File: src/rtl/uart_tx.sv
// rtl/uart_tx.sv - serial frame transmitter: start, data LSB first, optional parity, stop bits
module uart_tx #(
    parameter int DATA_BITS    = 8,
    parameter int PARITY       = 0,
    parameter int STOP_BITS    = 1,
    parameter int CLKS_PER_BIT = 1
) (
    input  logic                 clk,
    input  logic                 reset,
    input  logic [DATA_BITS-1:0] tx_data,
    input  logic                 tx_valid,
    output logic                 tx_ready,
    output logic                 signal,
    output logic                 busy,
    output logic                 done
);

    localparam int TIMER_W = (CLKS_PER_BIT > 1) ? $clog2(CLKS_PER_BIT) : 1;
    localparam int INDEX_W = (DATA_BITS > 1) ? $clog2(DATA_BITS) : 1;

    localparam logic [TIMER_W-1:0] TIMER_LAST = TIMER_W'(CLKS_PER_BIT - 1);
    localparam logic [INDEX_W-1:0] INDEX_LAST = INDEX_W'(DATA_BITS - 1);
    // The stop counter runs one step past the last stop bit: that extra step is
    // the edge closing the final stop cycle, where done fires and IDLE resumes.
    localparam logic [1:0]         STOP_END   = 2'(STOP_BITS);
    localparam logic               ODD_PARITY = (PARITY == 2);

    // Refuse to elaborate with parameter values the frame format cannot express
    generate
        if (DATA_BITS < 1 || DATA_BITS > 16 || PARITY < 0 || PARITY > 2 ||
            STOP_BITS < 1 || STOP_BITS > 2 || CLKS_PER_BIT < 1) begin : g_bad_params
            $error("uart_tx: illegal parameter value");
        end
    endgenerate

    typedef enum logic [2:0] {
        S_IDLE,
        S_START,
        S_DATA,
        S_PARITY,
        S_STOP
    } state_t;

    state_t               state;
    logic [TIMER_W-1:0]   timer;
    logic [INDEX_W-1:0]   bit_index;
    logic [1:0]           stop_index;
    logic [DATA_BITS-1:0] shreg;
    logic                 parity_bit;

    // Frame sequencer. Each state writes the line level for the cycle after
    // the edge, so the line trails the state by one cycle: the handshake edge
    // only arms the frame and the start bit appears on the following edge.
    always_ff @(posedge clk or posedge reset) begin
        if (reset) begin
            state      <= S_IDLE;
            timer      <= '0;
            bit_index  <= '0;
            stop_index <= '0;
            shreg      <= '0;
            parity_bit <= 1'b0;
            signal     <= 1'b0;
            busy       <= 1'b0;
            done       <= 1'b0;
            tx_ready   <= 1'b1;
        end else begin
            done <= 1'b0;
            case (state)
                S_IDLE: begin
                    signal <= 1'b0;
                    if (tx_valid && tx_ready) begin
                        // Word and its parity are captured here so later
                        // changes on tx_data cannot disturb the frame.
                        shreg      <= tx_data;
                        parity_bit <= (^tx_data) ^ ODD_PARITY;
                        timer      <= '0;
                        bit_index  <= '0;
                        stop_index <= '0;
                        busy       <= 1'b1;
                        tx_ready   <= 1'b0;
                        state      <= S_START;
                    end
                end

                S_START: begin
                    signal <= 1'b1;
                    if (timer == TIMER_LAST) begin
                        timer     <= '0;
                        bit_index <= '0;
                        state     <= S_DATA;
                    end else begin
                        timer <= timer + 1'b1;
                    end
                end

                S_DATA: begin
                    signal <= shreg[0];
                    if (timer == TIMER_LAST) begin
                        timer <= '0;
                        shreg <= shreg >> 1;
                        if (bit_index == INDEX_LAST) begin
                            stop_index <= '0;
                            state      <= (PARITY != 0) ? S_PARITY : S_STOP;
                        end else begin
                            bit_index <= bit_index + 1'b1;
                        end
                    end else begin
                        timer <= timer + 1'b1;
                    end
                end

                S_PARITY: begin
                    signal <= parity_bit;
                    if (timer == TIMER_LAST) begin
                        timer      <= '0;
                        stop_index <= '0;
                        state      <= S_STOP;
                    end else begin
                        timer <= timer + 1'b1;
                    end
                end

                S_STOP: begin
                    signal <= 1'b0;
                    if (stop_index == STOP_END) begin
                        timer      <= '0;
                        stop_index <= '0;
                        busy       <= 1'b0;
                        tx_ready   <= 1'b1;
                        done       <= 1'b1;
                        state      <= S_IDLE;
                    end else if (timer == TIMER_LAST) begin
                        timer      <= '0;
                        stop_index <= stop_index + 2'd1;
                    end else begin
                        timer <= timer + 1'b1;
                    end
                end

                default: begin
                    signal   <= 1'b0;
                    busy     <= 1'b0;
                    tx_ready <= 1'b1;
                    state    <= S_IDLE;
                end
            endcase
        end
    end

endmodule

File: config.mk
export PLATFORM = asap7
export DESIGN_NAME = uart_tx
export DESIGN_NICKNAME = d
export VERILOG_FILES = /design/src/rtl/uart_tx.sv
export SDC_FILE = /design/constraint.sdc
export NUM_CORES = 1
export LEC_CHECK = 0
export BUFFER_PORTS_ARGS = -buffer_cell BUFx2_ASAP7_75t_R
export CAP_MARGIN = 20
export CORE_AREA = 2 2 7.5 7.7
export CORNER = TC
export DETAILED_ROUTE_END_ITERATION = 16
export DIE_AREA = 0 0 9.5 9.7
export PLACE_DENSITY_LB_ADDON = 0.12
export REMOVE_ABC_BUFFERS = 1
export SYNTH_ARGS = -nofsm -noshare
export SYNTH_HDL_FRONTEND = slang
export SYNTH_SLANG_ARGS = --single-unit
File: constraint.sdc
# times in ps, capacitances in fF
create_clock -name clk -period 340 [get_ports clk]
set_input_delay 68 -clock clk [delete_from_list [all_inputs] [get_ports clk]]
set_output_delay 68 -clock clk [all_outputs]
set_load 1 [all_outputs]
==> results.py, run 1 <==
metrics = {
    "pwr": {
        "p_leak_nw": 11.9,
        "power_density_mw_per_mm2": 18300,
        "vdd_ir_drop_max_mv": 8.71,
    },
    "drt": {
        "final_antenna_net_count": 0,
        "wl_per_cell_um": 1.43,
        "wl_m2_um": 103,
        "drtIter0Drc": 28,
        "via_count": 1039,
        "drt-pass1-iter-count": 2,
        "totalWireLength_um": 264,
        "dr_wl_m4_um": 22,
        "wl_m3_um": 127,
        "post_drt_via_cell_ratio": 5.62,
        "drc": 0,
    },
    "sta": {
        "final.setup.tns_ps": 0,
        "whs_ps": 37.3,
        "fmax_ghz": 3.40,
        "period_share": 0.865,
        "fin_crit_ps": 294,
        "finalMaxSlewViolations": 0,
        "max_slew_margin": 0.674,
        "finClkSkew_ps": 5.26,
        "worst_pin_slew_ps": 104,
        "setup_violations": 0,
        "grt_setup_unrepaired": "no",
        "finalHoldViolations": 0,
        "worst_slack_ps": 46.0,
    },
    "logic_synthesis": {
        "ys_ff_latch": 21,
        "synthAdderAreaFrac": 0,
        "synthCells": 108,
        "async_reset_ff_frac": 1.00,
        "synth_xor_area_frac": 0.0676,
        "synth_flop_cell": "DFFASRHQNx1",
        "synth_compound_area_frac": 0.226,
        "synth_top_area_share": 0.479,
        "yosysTopAreaCell": "DFFASRHQNx1",
        "ys_warn_count": 1,
        "synth_comb_area_leader": "compound AO/OA/AOI/OAI gates",
        "ys_seq_area_frac": 0.479,
        "ys_types": 24,
        "syn_area_sq_um": 16.6,
        "synth_area_leaders": "DFFASRHQNx1, AOI21x1, XNOR2x2",
        "synth_simple_gate_area_frac": 0.141,
        "avgSynthCellArea_sq_um": 0.154,
    },
    "setup_path": {
        "r2r_slack_ps": 46,
        "crit_path_end_kind": "register",
        "reg2reg_depth": 6,
        "cpMaxStageDelayCell": "DFFASRHQNx1",
        "critical_path_buf_inv_count": 1,
        "path_class": "register to register",
        "timing.rr.start": "state[0]",
        "worstPathCellList": "NAND2x2, OR4x1, INVx8, NAND2x1, OA211x2, AOI21x1",
        "startpoint_type": "register",
        "worstPathArrival_ps": 324,
        "required_ps": 370,
        "r2r_end": "shreg[1]",
        "cp_max_fo": 15,
        "slowest_delay_ps": 85,
        "crit_family": "simple AND/OR/NAND/NOR gates",
    },
    "cells_and_area": {
        "drive_gt1_frac": 0.303,
        "area_delta_synth_final_pct": 18.0,
        "diodes": 0,
        "nets": 157,
        "fin_cells": 185,
        "nFillCells": 167,
    },
    "global_routing": {
        "grt_max_degree": 16,
        "grt-ovfl-total": 0,
        "grt_first_pass_wirelength_um": 454,
        "grt_usage": 0.0369,
        "grt_pass1_vias": 1002,
    },
    "floorplan": {
        "num_io_pins": 15,
        "start_util": 0.570,
        "die_w_um": 9.50,
        "fp-row-count": 20,
        "core-area_sq_um": 29.2,
        "die_area_sq_um": 92.2,
        "die_h_um": 9.70,
    },
    "run_status": {
        "status": "finished clean",
    },
    "cts": {
        "clock_tree.buffer_depth": 2,
        "ctsHoldBuffers": 0,
        "ctsResizeCount": 0,
        "clkTransAtPathRegs_ps": 37,
        "postCtsSetupRepairBufs": 0,
        "clock_latency_ps": 47,
        "htreeDepth": 1,
        "clkSinkCount": 21,
        "cts_root_buf": "BUFx2",
        "cts_tree": "done",
        "numCtsBuffers": 3,
    },
    "placed_design": {
        "dp_cells": 181,
        "pre_cts_ws_ps": 46.4,
        "gp_congestion": 0.493,
        "hpwlAfterDp_um": 219,
        "portBuffers": 14,
    },
    "flow_run": {
        "cap_violations": 0,
    },
    "min_path": {
        "worstHoldPathType": "input port to async pin",
    },
}
[how the worst max path moves through the flow]
stage / cells after the start / endpoint / startpoint
floorplan: 6 / shreg[0] / state[1]
global placement: 6 / shreg[5] / state[0]
detailed placement: 6 / shreg[1] / state[0]
CTS: 6 / shreg[5] / state[0]
global route: 6 / shreg[1] / state[0]
finish: 6 / shreg[1] / state[0]
[power breakdown]
part | internal, mW | total, mW | switching [mW]
Sequential | 0.112 | 0.140 | 0.0279
Clock | 0.0120 | 0.0336 | 0.0216
Combinational | 0.0904 | 0.184 | 0.0939
Total | 0.215 | 0.358 | 0.143
[final cells by class]
type                    instances  area [sq um]  share of cell area
multi-input cells              67          7.22               0.368
clock buffers                   4         0.292              0.0149
flip-flops and latches         21          7.96               0.406
tie cells                      21         0.919              0.0469
repair buffers                 17          1.28              0.0655
inverters                      15         0.758              0.0387
well taps                      40          1.17              0.0595
[logic make-up after synthesis]
| family | count (synthesis) |
|---|---|
| flip-flops | 21 |
| buffers and inverters | 19 |
| AO/OA/AOI/OAI | 34 |
| XOR/XNOR | 7 |
| AND/OR/NAND/NOR | 26 |
| other | 1 |
[flip-flops by register name, indices dropped and copies added, names as in the netlist]
signal and flops:
done 1, stop_index 2, bit_index 3, parity_bit 1, shreg 8, state 3, tx_ready 1, signal 1
busy 1
[layout by cell type, fill, tap and decap left out, types with 6 or more instances in the layout]
| cell type | n |
|---|---|
| AO21x1 | 8 |
| AOI21x1 | 12 |
| BUFx2 | 18 |
| DFFASRHQNx1 | 21 |
| INVx1 | 14 |
| NAND2x1 | 9 |
| OA211x2 | 8 |
| OR3x1 | 7 |
| TIEHIx1 | 21 |
| XNOR2x2 | 6 |
[per-layer routing]
| metal | share of wire | GRT usage |
|---|---|---|
| M2 | 0.39 | 0.0801 |
| M3 | 0.48 | 0.0710 |
| M4 | 0.083 | 0.0164 |
| M5 | 0.038 | 0.0129 |
| M6 | 0 | 0 |
| M7 | 0 | 0 |
[synthesized netlist by cell type, types with 2 or more instances]
master	number
AOI21x1	12
NAND2x1	9
BUFx6f	2
AO21x1	8
INVx1	14
DFFASRHQNx1	21
AND3x1	4
OR3x1	7
XNOR2x2	6
OA21x2	3
NOR2x1	2
OA211x2	8
[per-stage QoR]
stage	area [sq um]	power, mW	util
floorplan	16.9	0.296	-
global placement	19.3	0.325	0.662
detailed placement	19.3	0.328	0.662
CTS	19.6	0.360	0.672
global route	19.6	0.373	0.672
finish	19.6	0.358	0.672
Note: power is estimated with default switching activity, not from simulation.
==> inputs of run 2 (changes only) <==
--- a/config.mk
+++ b/config.mk
@@ -7,10 +7,12 @@
 export LEC_CHECK = 0
 export BUFFER_PORTS_ARGS = -buffer_cell BUFx2_ASAP7_75t_R
 export CAP_MARGIN = 20
-export CORE_AREA = 2 2 7.5 7.7
+export CELL_PAD_IN_SITES_DETAIL_PLACEMENT = 1
+export CELL_PAD_IN_SITES_GLOBAL_PLACEMENT = 2
+export CORE_AREA = 2 2 8.7 8.9
 export CORNER = TC
 export DETAILED_ROUTE_END_ITERATION = 16
-export DIE_AREA = 0 0 9.5 9.7
+export DIE_AREA = 0 0 10.7 10.9
 export PLACE_DENSITY_LB_ADDON = 0.12
 export REMOVE_ABC_BUFFERS = 1
 export SYNTH_ARGS = -nofsm -noshare
==> results.py, run 2 (synthesis gave the netlist of run 1 again) <==
metrics = {
    "cts": {
        "clkSinkCount": 21,
        "cts_tree": "done",
        "clkTransAtPathRegs_ps": 42,
        "ctsResizeCount": 0,
        "cts_root_buf": "BUFx2",
        "postCtsSetupRepairBufs": 0,
        "htreeDepth": 1,
        "clock_latency_ps": 50,
        "clock_tree.buffer_depth": 2,
        "numCtsBuffers": 3,
        "ctsHoldBuffers": 0,
    },
    "floorplan": {
        "start_util": 0.386,
        "core-area_sq_um": 43.0,
        "die_area_sq_um": 117,
        "die_h_um": 10.9,
        "die_w_um": 10.7,
        "num_io_pins": 15,
        "fp-row-count": 24,
    },
    "cells_and_area": {
        "area_delta_synth_final_pct": 21.2,
        "largest_reg_flops": 8,
        "final_cell_mix": "DFFASRHQNx1, TIEHIx1, BUFx2, INVx1, AOI21x1",
        "fin_area_sq_um": 20.1,
        "top_regs": "shreg (8), bit_index (3), state (3)",
        "diodes": 0,
        "drive_gt1_frac": 0.313,
        "top_register": "shreg",
        "nets": 159,
    },
    "sta": {
        "finClkSkew_ps": 6.48,
        "fmax_ghz": 3.39,
        "setup_violations": 0,
        "final.setup.tns_ps": 0,
        "finalMaxSlewViolations": 0,
        "grt_setup_unrepaired": "no",
        "finalHoldViolations": 0,
        "max_slew_margin": 0.667,
        "whs_ps": 31.9,
        "worst_pin_slew_ps": 107,
        "fin_crit_ps": 295,
        "period_share": 0.867,
    },
    "placed_design": {
        "dpl_cell_area_sq_um": 19.7,
        "gp_congestion": 0.490,
        "hpwlAfterDp_um": 257,
        "portBuffers": 14,
    },
    "pwr": {
        "power_density_mw_per_mm2": 18700,
        "p_clk_frac": 0.119,
        "p_comb_frac": 0.515,
        "vdd_ir_drop_max_mv": 2.40,
        "p_int_mw": 0.228,
        "p_switching_mw": 0.148,
        "p_leak_nw": 12.4,
        "seqPwrFrac": 0.366,
        "switching_share": 0.394,
    },
    "global_routing": {
        "grt_pass1_vias": 1087,
        "grt_max_degree": 16,
        "grt_first_pass_wirelength_um": 513,
        "grt-ovfl-total": 0,
        "grt_usage": 0.0339,
    },
    "drt": {
        "drt-pass1-iter-count": 2,
        "wl_per_cell_um": 1.59,
        "totalWireLength_um": 310,
        "wl_m3_um": 162,
        "drtIter0Drc": 21,
        "post_drt_via_cell_ratio": 5.58,
        "final_antenna_net_count": 0,
        "drc": 0,
        "dr_wl_m4_um": 18,
        "via_count": 1089,
        "wl_m2_um": 114,
    },
    "flow_run": {
        "cap_violations": 0,
    },
    "setup_path": {
        "worstPathCellList": "NAND2x2, OR4x1, INVx8, NAND2x1, OA211x2, AOI21x1",
        "startpoint_type": "register",
        "cp_max_fo": 15,
        "worstPathArrival_ps": 328,
        "cpMaxStageDelayCell": "DFFASRHQNx1",
        "crit_family": "simple AND/OR/NAND/NOR gates",
        "path_class": "register to register",
        "slowest_delay_ps": 87,
        "critical_path_buf_inv_count": 1,
        "required_ps": 373,
        "crit_path_end_kind": "register",
    },
    "run_status": {
        "status": "finished clean",
    },
    "min_path": {
        "worstHoldPathType": "input port to async pin",
    },
}
run 2: cell types whose count changed in the layout (fill, tap and decap cells not counted), sizes merged:
cell  delta
BUF      +2
run 2: cell type report:
class,count,area [sq um]
fill,290,22.9
inverter,15,0.758
timing repair buffer,19,1.46
tap,48,1.40
tie,21,0.919
clock buffer,4,0.423
sequential,21,7.96
multi-input combinational,67,7.22
run 2: worst paths after layout:
| kind | from | to | slack (ps) | cells after the start |
|---|---|---|---|---|
| worst max-delay path | state[0] | shreg[0] | 45 | 6 |
| worst min-delay path | reset | shreg[1] | 32 | 2 |
| worst max register to register | state[0] | shreg[0] | 45 | 6 |
| worst min register to register | shreg[6] | shreg[5] | 51 | 1 |
| max in group asynchronous | reset | stop_index[0] | 229 | 3 |
| min in group clk | tx_valid | bit_index[2] | 48 | 4 |
run 2: metrics by stage:
step                      setup WS, ps  instances  total power, mW  utilization
final                             45.1        195            0.376        0.468
after global routing              32.1        195            0.393        0.468
after CTS                         44.2        195            0.380        0.468
after detailed placement          43.6        191            0.337        0.458
after global placement            48.8        191            0.334        0.458
after floorplan                   47.5        124            0.296            -
run 2: layer usage:
layer,track usage,vias to the layer above,share of wire
M7,0,-,0
M6,0,0,0
M5,0.0153,0,0.048
M4,0.0141,11,0.058
M3,0.0695,33,0.52
M2,0.0659,628,0.37
M1,-,417,-
run 2: power groups by stage:
stage	logic (mW)	registers (mW)	clock network [mW]
floorplan	0.155	0.141	0
global placement	0.193	0.141	0
detailed placement	0.196	0.141	0
CTS	0.197	0.139	0.0450
global route	0.206	0.140	0.0468
finish	0.193	0.138	0.0448
==> inputs of run 3 (changes only) <==
--- a/config.mk
+++ b/config.mk
@@ -9,10 +9,11 @@
 export CAP_MARGIN = 20
 export CELL_PAD_IN_SITES_DETAIL_PLACEMENT = 1
 export CELL_PAD_IN_SITES_GLOBAL_PLACEMENT = 2
-export CORE_AREA = 2 2 8.7 8.9
+export CORE_AREA = 2 2 8.5 8.7
 export CORNER = TC
+export CTS_BUF_LIST = BUFx8_ASAP7_75t_R
 export DETAILED_ROUTE_END_ITERATION = 16
-export DIE_AREA = 0 0 10.7 10.9
+export DIE_AREA = 0 0 10.5 10.7
 export PLACE_DENSITY_LB_ADDON = 0.12
 export REMOVE_ABC_BUFFERS = 1
 export SYNTH_ARGS = -nofsm -noshare
==> results.py, run 3 (synthesis gave the netlist of run 1 again) <==
metrics = {
    "setup_path": {
        "crit_path_end_kind": "register",
        "path_class": "register to register",
        "worstPathCellList": "NAND2x2, OR4x1, INVx8, NAND2x1, OA211x2, AOI21x1",
        "slowest_delay_ps": 80,
        "cp_max_fo": 15,
        "required_ps": 368,
        "cpMaxStageDelayCell": "DFFASRHQNx1",
        "startpoint_type": "register",
        "worstPathArrival_ps": 318,
    },
    "drt": {
        "drc": 0,
        "drtIter0Drc": 50,
        "wl_per_cell_um": 1.54,
        "via_count": 1068,
        "post_drt_via_cell_ratio": 5.51,
        "final_antenna_net_count": 0,
        "drt-pass1-iter-count": 2,
        "totalWireLength_um": 298,
    },
    "floorplan": {
        "die_h_um": 10.7,
        "die_area_sq_um": 112,
        "core-area_sq_um": 41.6,
        "num_io_pins": 15,
        "start_util": 0.399,
        "fp-row-count": 24,
        "die_w_um": 10.5,
    },
    "cells_and_area": {
        "drive_gt1_frac": 0.301,
        "diodes": 0,
        "final_cell_mix": "DFFASRHQNx1, TIEHIx1, INVx1, BUFx2, AOI21x1",
        "nFillCells": 293,
        "largest_reg_flops": 8,
        "nets": 158,
        "area_delta_synth_final_pct": 21.6,
        "top_regs": "shreg (8), bit_index (3), state (3)",
        "top_register": "shreg",
    },
    "placed_design": {
        "pre_cts_ws_ps": 46.4,
        "hpwlAfterDp_um": 244,
        "portBuffers": 14,
        "gp_congestion": 0.506,
    },
    "sta": {
        "setup_violations": 0,
        "period_share": 0.855,
        "fin_crit_ps": 291,
        "fmax_ghz": 3.44,
        "grt_setup_unrepaired": "no",
        "finClkSkew_ps": 1.89,
        "finalMaxSlewViolations": 0,
        "worst_slack_ps": 49.4,
        "max_slew_margin": 0.614,
        "finalHoldViolations": 0,
        "worst_pin_slew_ps": 124,
        "final.setup.tns_ps": 0,
    },
    "global_routing": {
        "grt_pass1_vias": 1056,
        "grt_usage": 0.0348,
        "grt_first_pass_wirelength_um": 500,
        "grt_max_degree": 16,
        "grt-ovfl-total": 0,
    },
    "cts": {
        "clock_latency_ps": 45,
        "cts_tree": "done",
        "ctsResizeCount": 0,
        "postCtsSetupRepairBufs": 0,
        "clock_tree.buffer_depth": 2,
        "cts_root_buf": "BUFx8",
        "htreeDepth": 1,
        "clkSinkCount": 21,
        "ctsHoldBuffers": 0,
        "numCtsBuffers": 3,
        "clkTransAtPathRegs_ps": 16,
    },
    "min_path": {
        "worstHoldPathType": "input port to async pin",
    },
    "pwr": {
        "power_density_mw_per_mm2": 19000,
        "p_leak_nw": 12.5,
        "vdd_ir_drop_max_mv": 3.15,
    },
    "run_status": {
        "status": "finished clean",
    },
    "flow_run": {
        "cap_violations": 0,
    },
}
run 3: area by class of cell:
cell class / instances / area [sq um] / area share
Clock buffer: 3 / 0.525 / 0.0260
Clock inverter: 1 / 0.0437 / 0.00217
Sequential cell: 21 / 7.96 / 0.394
Multi-Input combinational cell: 67 / 7.22 / 0.357
Timing Repair Buffer: 18 / 1.37 / 0.0679
Inverter: 15 / 0.758 / 0.0375
Tap cell: 48 / 1.40 / 0.0693
Tie cell: 21 / 0.919 / 0.0455
run 3: worst max-delay path, delay by kind of cell (launching register included):
family                 cells  cell delay, ps
AO/OA/AOI/OAI              2              51
buffers and inverters      1              28
AND/OR/NAND/NOR            3             112
flip-flops                 1              80
run 3: report_power, final:
part           switching [mW]  internal, mW
combinational          0.0982        0.0928
clock                  0.0234        0.0306
sequential             0.0261         0.113
total                   0.148         0.237
run 3: final timing paths:
kind / start / end / slack (ps) / cells past startpoint
max in group asynchronous: reset / shreg[2] / 218 / 3
worst min register to register: shreg[2] / shreg[1] / 58 / 1
worst min-delay path: reset / bit_index[0] / 47 / 2
worst max-delay path: state[0] / shreg[2] / 49 / 6
min in group clk: shreg[2] / shreg[1] / 58 / 1
worst max register to register: state[0] / shreg[2] / 49 / 6
run 3: routing by layer:
layer,wire [um],vias to the layer above,track usage
M1,-,415,-
M2,128,610,0.0788
M3,137,33,0.0617
M4,18,10,0.0133
M5,13,0,0.0165
M6,0,0,0
M7,0,-,0
run 3: through the flow:
stage          area [sq um]  utilization  cells  power [mW]  hold WS [ps]
2_1_floorplan          16.9            -    124       0.296          55.1
3_3_place_gp           19.6        0.471    190       0.331          56.8
3_5_place_dp           19.6        0.471    190       0.333          58.1
4_1_cts                20.2        0.485    194       0.387          50.2
5_1_grt                20.2        0.485    194       0.402          51.6
6_report               20.2        0.485    194       0.384          47.2
